<file path="src/rtl/uart_txfifo.sv">
// uart_txfifo: byte FIFO feeding the UART transmitter (ports: clk, n_rst sync active-low, n_we/wdata push, n_full, data/n_cs head with n_rd falling-edge pop; TXFIFO_LEVEL_EN adds level)
module uart_txfifo #(
  parameter int DEPTH_LOG2 = 4
) (
  input  logic                clk,
  input  logic                n_rst,
  input  logic                n_we,
  input  logic [7:0]          wdata,
  output logic                n_full,
  output logic [7:0]          data,
  output logic                n_cs,
  input  logic                n_rd
`ifdef TXFIFO_LEVEL_EN
  ,
  output logic [DEPTH_LOG2:0] level
`endif
);
  localparam int N = 1 << DEPTH_LOG2;
  logic [7:0] mem [N];
  logic [DEPTH_LOG2:0] wptr, rptr, wnext, rnext;
  logic rd_q, push, pop;
  always_comb begin
    push = !n_we && n_full;
    pop = !n_rd && rd_q && !n_cs;
    wnext = wptr + (DEPTH_LOG2+1)'(push);
    rnext = rptr + (DEPTH_LOG2+1)'(pop);
    data = n_cs ? 8'h00 : mem[rptr[DEPTH_LOG2-1:0]];
  end
  always_ff @(posedge clk)
    if (n_rst && push) mem[wptr[DEPTH_LOG2-1:0]] <= wdata;
  always_ff @(posedge clk)
    if (!n_rst) begin
      wptr <= '0;
      rptr <= '0;
      rd_q <= 1'b1;
      n_cs <= 1'b1;
      n_full <= 1'b1;
`ifdef TXFIFO_LEVEL_EN
      level <= '0;
`endif
    end else begin
      wptr <= wnext;
      rptr <= rnext;
      rd_q <= n_rd;
      n_cs <= wnext == rnext;
      n_full <= wnext != {~rnext[DEPTH_LOG2], rnext[DEPTH_LOG2-1:0]};
`ifdef TXFIFO_LEVEL_EN
      level <= wnext - rnext;
`endif
    end
endmodule
</file>
<file path="config.mk">
export PLATFORM = ihp-sg13g2
export DESIGN_NAME = uart_txfifo
export DESIGN_NICKNAME = d
export VERILOG_FILES = /design/src/rtl/uart_txfifo.sv
export SDC_FILE = /design/constraint.sdc
export NUM_CORES = 1
export LEC_CHECK = 0
export CAP_MARGIN = 5
export CORE_MARGIN = 35
export CORE_UTILIZATION = 26
export CTS_CLUSTER_SIZE = 4
export DETAILED_ROUTE_END_ITERATION = 12
export DONT_BUFFER_PORTS = 1
export GPL_ROUTABILITY_DRIVEN = 0
export REMOVE_ABC_BUFFERS = 1
export SLEW_MARGIN = 20
export SYNTH_ARGS = -nofsm -noshare
export SYNTH_HDL_FRONTEND = slang
export SYNTH_SLANG_ARGS = --single-unit
</file>
<file path="constraint.sdc">
create_clock -name clk -period 3.63 [get_ports clk]
set_input_delay 0.363 -clock clk [delete_from_list [all_inputs] [get_ports clk]]
set_output_delay 0.363 -clock clk [all_outputs]
set_load 0.02 [all_outputs]
</file>
[After elaboration in Yosys (flattened, before gate mapping)]
Memory sizes are Yosys's and may differ from the RTL's. A register that Yosys moved wholly into a read port is not among the register bits.
Cells that the tools add are included.
Widths: inputs -> output; s select.
Word-level totals
  register bits: 13
  RAM bits: 128
  bits of input ports: 12
  output and inout bits: 10
  logic and storage cells: 22
  memories kept: 1
Memories
  mem: depth 16, width 8, read ports 1, clocked after memory_dff 1, write ports 1, RTL line 19  | logic [7:0] mem [N];
Operators by class
  $add $sub $neg: 2
  equality and inequality tests: 2
  mux-type cells: 4
  bitwise gates (word level): 1
  reductions and logical operators: 7
Operators with widths (number)
  $add 5x1->5: 2
  $mux 8: 1
  $eq 5x5->1: 1
  $ne 5x5->1: 1
  $logic_and 1x1->1: 4
  $mux 4: 1
  $logic_not 1->1: 3
  $mux 1: 2
  $not 1->1: 1

[Logic depth before layout (Yosys ltp)]
Gate-level depths: netlist of the first run.
  depth after elaboration: 6
  gate-level depth with buffers: 9
  depth with buffers taken out: 6

[Worst setup path after synthesis of the first run]
No wires, ideal clock.
  path kind: register -> output
  from: reg, netlist name rptr[2]
  to: out data[0]
  data arrival time: 1048 ps
  data required time: 3267 ps
  slack: 2219 ps
  cell stages (with the launch flop): 6
  path buffers: 2
  cells stage by stage: dfrbpq_1 buf_2 buf_4 mux4_1 mux4_1 nor2b_1
RTL lines
  end, declared: RTL line 10  | output logic [7:0] data,

==> flow_summary_export.csv, run 1 <==
group,metric,value,unit
power,p_sw,713,uW
synthesis,synth-compound-area-share,0.00949,
synthesis,synth_area,12200,um2
worst_setup_path,worstRegToRegCells,4,
timing,fin_ws,1.23,ns
worst_setup_path,worstSetupPathType,"reg2out",
timing,slew_headroom,0.603,
worst_setup_path,cp.arrival,2.04,ns
detailed_routing,vias_per_cell,6.02,
synthesis,synth.largest_area_cell,"dfrbpq_1",
detailed_routing,drtIter0Drc,134,
synthesis,ys_types,31,
die,dieHeight,287,um
min_path,hold_class,"in2reg",
timing,finalSetupViolCount,0,
clocking,ctsHoldBuffers,0,
synthesis,synth_top_area_frac,0.565,
worst_setup_path,rr_endpoint,"mem[1][7]$_DFFE_PP_",
detailed_routing,routed-via-count,3805,
detailed_routing,drc,0,
die,die_area,82300,um2
grt,grt.overflow.total,0,
power,clkPwrFrac,0.425,
clocking,cts_setup_buffers,0,
worst_setup_path,crit_fanout,8,
timing,grt_setup_unrepaired,"false",
timing,fin_crit,2.40,ns
die,ioPinCount,22,
timing,tightest_slew,0.995,ns
timing,drv_fanout,1,
synthesis,netlist_top_cells_area,"dfrbpq_1 56%, mux2_1 19%, mux4_1 12%, buf_1 1.7%, nor2_1 1.2%",
power,intPower,3740,uW
die,start_util,0.267,
synthesis,synth.area.mux_share,0.314,
clocking,cts_inserted_buffers,49,
timing,slew_violations,0,
status,violations,"max-fanout violations",
die,core-area,45800,um2
power,p_seq_frac,0.518,
finish,utilization,0.316,
timing,min_period_over_period,0.661,
clocking,max-clock-path-buffers,3,
worst_setup_path,r2r_start,"n_full$_SDFF_PN1_",
detailed_routing,routedWlPerCell,34.6,um
clocking,cts.sinks,141,
worst_setup_path,cp_data_required_time,3.27,ns
worst_setup_path,worstSetupEndpoint,"data[6]",
die,taps,0,
die,die_w,287,um
grt,grt_pass1_vias,4104,
synthesis,yosys.area_share.simple,0.0538,
timing,finalHoldViolCount,0,
power,ir_worst_vdd,2.60,mV
power,leakagePower,2.05,uW
finish,area_growth,18.3,%
timing,fin_tns_setup,0,ns
power,p_comb_frac,0.057,
clocking,clkTransAtPathRegs,0.02,ns
grt,grt_util_all_layers,0.0363,
worst_setup_path,end_kind,"primary output",
timing,finClkSkew,0.00548,ns
finish,final_layout_size_suffix_gt1_frac,0.0854,
synthesis,synth_comb_area_leader,"multiplexers",
worst_setup_path,rrSetupSlack,1.69,ns
synthesis,yosysWarnings,1,
detailed_routing,antenna_left,0,
synthesis,synthCells,462,
clocking,insertion_delay,0.37,ns
run,max_cap_violations,0,
synthesis,synth-xor-area-share,0.0154,
power,power_density,307,nW/um2
status,status,"complete, but fails checks",
place,pre_cts_ws,1.56,ns
detailed_routing,totalWireLength,21.9,mm
power,switching_share,0.160,
clocking,h-tree-depth,5,
clocking,cts_resized,0,
clocking,cts_tree,"built",
synthesis,syn_area_per_cell,26.5,um2
finish,final_nets,633,
grt,grt_max_degree,17,
clocking,cts_root_buf,"buf_8",
place,port_buffers,0,
detailed_routing,first_pass_iters,4,
synthesis,ys_seq_elements,141,
grt,grt_pass1_wl,32.5,mm
timing,max_freq,0.417,GHz
grt,antenna_found_initial,0,
synthesis,synth_seq_area_share,0.565,
die,rows,56,
place,hpwl,14.7,mm
finish,num_antenna_cells,0,
worst_setup_path,crit_start,"rptr[2]$_SDFF_PN0_",
worst_setup_path,cp-start-kind,"flip-flop",
-- cells by family after synthesis --
group / count (synthesis)
multiplexers: 168
flip-flops: 141
AND/OR/NAND/NOR: 74
XOR/XNOR: 13
other: 1
buffers and inverters: 55
AO/OA/AOI/OAI: 10
-- flip-flops by register name, summed over array words and instances (netlist names) --
name	cells
mem	128
rptr	5
wptr	5
n_cs	1
n_full	1
rd_q	1
-- cells in the mapped netlist --
cell type	number
buf_1	28
dfrbpq_1	141
nor2b_1	13
buf_4	4
a21o_1	1
o21ai_1	3
and2_1	3
tiehi	1
or2_1	3
nor2_1	20
buf_8	4
buf_2	14
nor3_1	6
or3_1	1
nor2_2	1
a221oi_1	4
nor4_1	2
inv_1	5
nand3b_1	2
xor2_1	6
a21oi_1	2
nand4_1	2
nor2b_2	2
mux2_1	128
nor3_2	1
mux4_1	40
nand3_1	4
or4_1	1
nand2b_1	4
xnor2_1	7
nand2_1	9
-- cell type report --
| cell class | count | area, um2 |
|---|---|---|
| tie cells | 141 | 1020 |
| clock inverters | 13 | 70.8 |
| fillers | 2867 | 31300 |
| clock buffers | 49 | 1500 |
| multi-input cells | 265 | 4810 |
| flip-flops and latches | 141 | 6910 |
| repair buffers | 18 | 132 |
| inverters | 5 | 27.2 |
-- worst min path at each step --
stage	depth (start not counted)	end	from	slack [ns]
finish	1	rd_q$_SDFF_PN1_	n_rst	0.06
global route	1	rd_q$_SDFF_PN1_	n_rst	0.04
floorplan	1	mem[13][3]$_DFFE_PP_	mem[13][3]$_DFFE_PP_	0.30
CTS	1	rd_q$_SDFF_PN1_	n_rst	0.04
detailed placement	1	mem[4][0]$_DFFE_PP_	mem[4][0]$_DFFE_PP_	0.31
global placement	1	mem[15][6]$_DFFE_PP_	mem[15][6]$_DFFE_PP_	0.31
-- worst max-delay path: stages, from the launching register on --
cell and delay (ns):
dfrbpq_1 0.34, buf_1 0.25, buf_1 0.37, mux4_1 0.26
mux4_1 0.19, nor2b_1 0.25
-- metal layers --
| metal | part of all wire | vias to the layer above | wire, um | track usage |
|---|---|---|---|---|
| Metal2 | 0.55 | 1748 | 11900 | 0.0900 |
| Metal3 | 0.44 | 47 | 9640 | 0.0583 |
| Metal1 | - | 2010 | - | - |
| Metal5 | 0 | - | 0 | 0 |
| Metal4 | 0.013 | 0 | 288 | 0 |
-- cell usage in the layout (no fill, tap or decap), drive strengths merged, types with 4 or more instances in the layout --
cell type and n:
tiehi 141, nand2b 4, nor3 7, nor2 21, buf 67, nor2b 15, xnor2 7, xor2 6
mux2 128, nand3 4, nand2 9, a221oi 4, inv 18, dfrbpq 141, mux4 40
-- power groups by stage --
stage	clock, uW	sequential, uW	combinational [uW]
detailed placement	0	2320	253
floorplan	0	2310	212
global placement	0	2320	250
global route	1990	2320	277
CTS	1910	2310	255
finish	1890	2310	252
-- metrics by stage --
stage               std cells  power [uW]  hold WS [ns]  instance area [um2]
floorplan                 552        2520         0.299                12800
global placement          570        2570         0.308                12900
detailed placement        570        2580         0.309                12900
CTS                       632        4470        0.0436                14500
global route              632        4580        0.0386                14500
finish                    632        4450        0.0611                14500
Note: power is estimated with default switching activity, not from simulation.
==> run 2: changes to the inputs <==
clock period = 2.2 ns   (was 3.63 ns; I/O delays follow)
==> run 2 against run 1 <==
The flow still finishes with violations (max-fanout violations). Sequential power is 65% higher. First-iteration DRC count is 8.2% higher. Die area is the same. Final area is 3.7% higher. Via count rose by 4.7%. Critical endpoint is now data[5]. Largest power group unchanged.
==> flow_summary_export.csv, run 2 (synthesized netlist as in run 1, its figures left out) <==
group,metric,value,unit
timing,tightest_slew,0.404,ns
finish,final_area,15000,um2
clocking,cts.sinks,141,
detailed_routing,drc,0,
min_path,hold_class,"in2reg",
die,dieHeight,287,um
timing,min_period_over_period,0.903,
finish,area_growth,22.6,%
die,start_util,0.267,
clocking,cts_setup_buffers,0,
clocking,insertion_delay,0.37,ns
worst_setup_path,r2r_start,"n_full$_SDFF_PN1_",
finish,final_layout_size_suffix_gt1_frac,0.0861,
die,die_w,287,um
worst_setup_path,worstRegToRegCells,5,
status,status,"complete, but fails checks",
grt,grt_pass1_vias,4319,
detailed_routing,drtIter0Drc,145,
place,place_area,13100,um2
finish,seqCellArea,6910,um2
grt,grt_util_all_layers,0.0373,
power,power_density,492,nW/um2
clocking,clkTransAtPathRegs,0.03,ns
worst_setup_path,cp-start-kind,"flip-flop",
power,ir_worst_vdd,4.06,mV
grt,grt.overflow.total,0,
worst_setup_path,rrSetupSlack,0.58,ns
grt,antenna_found_initial,0,
place,port_buffers,0,
worst_setup_path,worstSetupEndpoint,"data[5]",
worst_setup_path,rr_endpoint,"mem[6][0]$_DFFE_PP_",
clocking,h-tree-depth,5,
timing,finalHoldViolCount,0,
worst_setup_path,crit_buf_inv,1,
grt,grt_max_degree,17,
detailed_routing,vias_per_cell,5.81,
die,ioPinCount,22,
finish,largest_register_ffs,128,
worst_setup_path,cpLargestDelayFamily,"multiplexers",
timing,whs,0.0402,ns
worst_setup_path,cp_data_required_time,1.98,ns
clocking,cts_inserted_buffers,49,
timing,fin_tns_setup,0,ns
timing,max_freq,0.503,GHz
detailed_routing,first_pass_iters,4,
timing,finClkSkew,0.00714,ns
die,core-area,45800,um2
timing,grt_setup_unrepaired,"false",
worst_setup_path,cp_num_cells,4,
power,leakagePower,2.02,uW
worst_setup_path,crit_top_cell,"mux4_1",
run,max_cap_violations,0,
worst_setup_path,cp.arrival,1.77,ns
detailed_routing,metal3_length,10.8,mm
die,die_area,82300,um2
worst_setup_path,worst_path_largest_cell_delay,0.39,ns
finish,num_antenna_cells,0,
timing,finalSetupViolCount,0,
place,hpwl,15.5,mm
detailed_routing,antenna_left,0,
detailed_routing,routed-via-count,3983,
die,taps,0,
worst_setup_path,end_kind,"primary output",
grt,grt_pass1_wl,33.2,mm
timing,slew_headroom,0.839,
finish,fill_cells,2853,
clocking,cts_root_buf,"buf_8",
detailed_routing,routedWlPerCell,33.9,um
detailed_routing,metal4WireLength,351,um
status,violations,"max-fanout violations",
timing,drv_fanout,1,
worst_setup_path,crit_start,"rptr[2]$_SDFF_PN0_",
finish,final_nets,686,
worst_setup_path,worstPathCellList,"buf_1 > mux4_1 > mux4_1 > nor2b_1",
finish,multi_input_area,4810,um2
clocking,cts_tree,"built",
worst_setup_path,worstSetupPathType,"reg2out",
worst_setup_path,cp_slowest_cell,"buf_1",
clocking,cts_resized,0,
finish,layout_common_cells,"141 x dfrbpq_1, 141 x tiehi, 128 x mux2_1",
detailed_routing,wl_metal2,12.0,mm
clocking,max-clock-path-buffers,3,
timing,fin_crit,1.99,ns
timing,slew_violations,0,
die,rows,56,
detailed_routing,totalWireLength,23.2,mm
worst_setup_path,crit_fanout,8,
## run 2: changes by cell type in the layout (fill, tap and decap cells not counted), sizes merged
cell	previous run	this run
buf	67	105
dlygate4sd3	0	15
## run 2: layer usage
metal   up-vias  GRT usage  part of all wire
Metal1     2124          -                 -
Metal2     1809     0.0866              0.52
Metal3       50     0.0639              0.47
Metal4        0   0.000780             0.015
Metal5        -          0                 0
## run 2: tightest hold or removal path: stages
cell and delay (ns):
nor2b_2 0.05, xnor2_1 0.08, nor2_1 0.03
## run 2: what timing repair did
action / CTS / global route
hold endpoints to repair: 117 / 0
setup endpoints to repair: 0 / 0
hold buffers: 15 / 0
## run 2: power breakdown
| part | switching (uW) | internal, uW |
|---|---|---|
| combinational | 188 | 289 |
| clock | 934 | 2170 |
| sequential | 73.1 | 3720 |
## run 2: cell type report
cell class	count	area share
clock inverters	13	0.00472
multi-input cells	265	0.321
repair buffers	71	0.0441
flip-flops and latches	141	0.460
inverters	5	0.00181
clock buffers	49	0.100
tie cells	141	0.0682
## run 2: how the worst min path moves through the flow
stage	startpoint	end	slack [ns]	depth (start not counted)
6_report	n_we	wptr[0]$_SDFF_PN0_	0.04	3
5_1_grt	n_we	wptr[0]$_SDFF_PN0_	0.02	3
4_1_cts	n_we	wptr[0]$_SDFF_PN0_	0.02	3
3_5_place_dp	n_rst	n_cs$_SDFF_PN1_	0.30	1
3_3_place_gp	n_rst	n_cs$_SDFF_PN1_	0.30	1
2_1_floorplan	n_rst	rd_q$_SDFF_PN1_	0.28	1
## run 2: metrics by stage
stage	instances	total power [uW]	util	worst slack, ns
2_1_floorplan	552	4160	-	0.155
3_3_place_gp	593	4250	0.285	0.574
3_5_place_dp	593	4250	0.285	0.553
4_1_cts	670	7400	0.325	0.185
5_1_grt	685	7590	0.327	0.0863
6_report	685	7380	0.327	0.214
==> run 3: changes to the inputs <==
ABC_AREA = 1   (was unset)
CORE_MARGIN = 20   (was 35)
==> run 3 against run 2 <==
The flow still finishes with violations (max-fanout violations). Area after synthesis is 2.0% higher. Critical path depth is 3 higher. Utilization is 0.20 points lower. Global-route usage is 1.3 points higher. Clock skew is 0.0018 ns higher. Hold slack worse by 0.026 ns. Sequential cell count stayed put. Setup slack better by 0.0014 ns. Largest cell class unchanged. Largest power group unchanged.
==> flow_summary_export.csv, run 3 <==
group,metric,value,unit
grt,grt_max_degree,17,
die,core-area,47200,um2
die,start_util,0.265,
timing,slew_headroom,0.804,
status,status,"complete, but fails checks",
grt,grt_pass1_wl,38.2,mm
worst_setup_path,cp-start-kind,"flip-flop",
worst_setup_path,cp_data_required_time,1.98,ns
clocking,cts.sinks,141,
finish,final_cell_count_no_fill,1037,
detailed_routing,drtIter0Drc,273,
worst_setup_path,cp.arrival,1.76,ns
synthesis,ys_seq_elements,141,
synthesis,netlist_top_cells_area,"dfrbpq_1 55%, o21ai_1 11%, nand2_1 9.1%, nand2b_1 6.7%, nand3_1 6.6%",
die,die_w,259,um
synthesis,yosysMostFrequentCell,"nand2_1",
synthesis,ys_top_cells_by_count,"157 x nand2_1, 147 x o21ai_1, 141 x dfrbpq_1",
grt,grt.overflow.total,0,
clocking,cts_tree,"built",
clocking,cts_setup_buffers,0,
detailed_routing,first_pass_iters,5,
timing,drv_fanout,1,
detailed_routing,routedWlPerCell,23.7,um
grt,grt_util_all_layers,0.0500,
power,ir_worst_vdd,7.52,mV
timing,fin_tns_setup,0,ns
timing,finalSetupViolCount,0,
die,taps,0,
clocking,h-tree-depth,5,
worst_setup_path,crit_buf_inv,3,
worst_setup_path,rrSetupSlack,0.71,ns
worst_setup_path,worstSetupPathType,"reg2out",
finish,final_area,15300,um2
worst_setup_path,worstPathCellList,"inv_1 > buf_1 > buf_1 > nand3_1 > a21oi_1 > o21ai_1 > a21oi_1",
timing,grt_setup_unrepaired,"false",
synthesis,synth_seq_area_share,0.553,
worst_setup_path,cp_slowest_cell,"a21oi_1",
worst_setup_path,r2r_start,"n_full$_SDFF_PN1_",
finish,final_layout_size_suffix_gt1_frac,0.0675,
detailed_routing,vias_per_cell,5.64,
power,power,7330,uW
die,dieHeight,259,um
worst_setup_path,rr_endpoint,"mem[7][2]$_DFFE_PP_",
die,rows,57,
synthesis,synth_top_area_frac,0.553,
worst_setup_path,worstSetupEndpoint,"data[6]",
finish,utilization,0.325,
finish,final_nets,1038,
worst_setup_path,worstRegToRegCells,6,
die,die_area,67100,um2
detailed_routing,totalWireLength,24.6,mm
run,max_cap_violations,0,
clocking,insertion_delay,0.37,ns
detailed_routing,antenna_left,0,
worst_setup_path,crit_fanout,8,
timing,finClkSkew,0.00898,ns
synthesis,ys_types,24,
timing,fin_crit,1.98,ns
clocking,cts_root_buf,"buf_8",
finish,area_growth,23.0,%
detailed_routing,drc,0,
place,place_area,13700,um2
synthesis,synth.largest_area_cell,"dfrbpq_1",
timing,max_freq,0.504,GHz
worst_setup_path,end_kind,"primary output",
finish,layout_common_cells,"157 x nand2_1, 147 x o21ai_1, 141 x dfrbpq_1, 141 x tiehi, 92 x nand2b_1",
place,hpwl,18.5,mm
worst_setup_path,cp_num_cells,7,
clocking,cts_inserted_buffers,49,
finish,num_antenna_cells,0,
timing,min_period_over_period,0.902,
synthesis,synthCells,797,
worst_setup_path,worst_path_largest_cell_delay,0.30,ns
synthesis,ys.flop_type,"dfrbpq_1",
power,leakagePower,2.06,uW
grt,grt_pass1_vias,5799,
worst_setup_path,cpLargestDelayFamily,"buffers and inverters",
clocking,max-clock-path-buffers,3,
place,port_buffers,0,
timing,finalHoldViolCount,0,
timing,slew_violations,0,
worst_setup_path,crit_start,"rptr[0]$_SDFF_PN0_",
synthesis,synth_area,12500,um2
synthesis,syn_area_per_cell,15.7,um2
clocking,clkTransAtPathRegs,0.03,ns
timing,tightest_slew,0.492,ns
min_path,hold_class,"in2reg",
finish,largest_register_ffs,128,
die,ioPinCount,22,
status,violations,"max-fanout violations",
detailed_routing,routed-via-count,5850,
place,place_inst,971,
grt,antenna_found_initial,0,
synthesis,yosysWarnings,1,
power,power_density,478,nW/um2
finish,mostFrequentLayoutCell,"nand2_1",
-- run 3: layout make-up --
class	count	area, um2
sequential	141	6910
clock buffer	49	1500
fill	3097	31800
timing repair buffer	91	699
inverter	36	198
tie	141	1020
clock inverter	13	70.8
multi-input combinational	566	4950
-- run 3: routing by layer --
metal / track usage / wire length (um) / vias up
Metal4: 0.000520 / 855 / 3
Metal3: 0.0753 / 10100 / 123
Metal5: 0 / 14 / -
Metal1: - / - / 3082
Metal2: 0.130 / 13700 / 2642
-- run 3: through the flow --
step                      hold WS, ns  setup WS, ns
after floorplan                 0.266        -0.249
after global placement          0.276         0.534
after detailed placement        0.279         0.524
after CTS                    0.000662         0.114
after global routing          0.00743        0.0240
final                          0.0141         0.215
-- run 3: worst min-delay path by stage --
stage | start | end | depth (start not counted)
4_1_cts | wdata[6] | mem[7][6]$_DFFE_PP_ | 2
3_5_place_dp | mem[12][1]$_DFFE_PP_ | mem[12][1]$_DFFE_PP_ | 2
3_3_place_gp | mem[9][6]$_DFFE_PP_ | mem[9][6]$_DFFE_PP_ | 2
2_1_floorplan | mem[0][1]$_DFFE_PP_ | mem[0][1]$_DFFE_PP_ | 2
6_report | wdata[6] | mem[7][6]$_DFFE_PP_ | 2
5_1_grt | wdata[6] | mem[7][6]$_DFFE_PP_ | 2
-- run 3: repair_timing --
item	in CTS	in global routing
endpoints found under the setup margin	0	1
endpoints found under the hold margin	5	2
resized for setup	0	1
hold buffers	3	1
-- run 3: cells by family (layout without fill, tap and decap cells) --
| group | after synthesis | in the layout | synth area share |
|---|---|---|---|
| flops | 141 | 141 | 0.553 |
| other cells | 1 | 141 | 0.000581 |
| buf+inv | 89 | 189 | 0.0497 |
| xor+xnor | 10 | 10 | 0.0116 |
| simple gates | 379 | 379 | 0.255 |
| compound gates | 177 | 177 | 0.130 |
-- run 3: power by group --
group	switching, uW	internal (uW)	total, uW
Clock	943	2170	3120
Combinational	273	158	431
Sequential	68.5	3720	3790
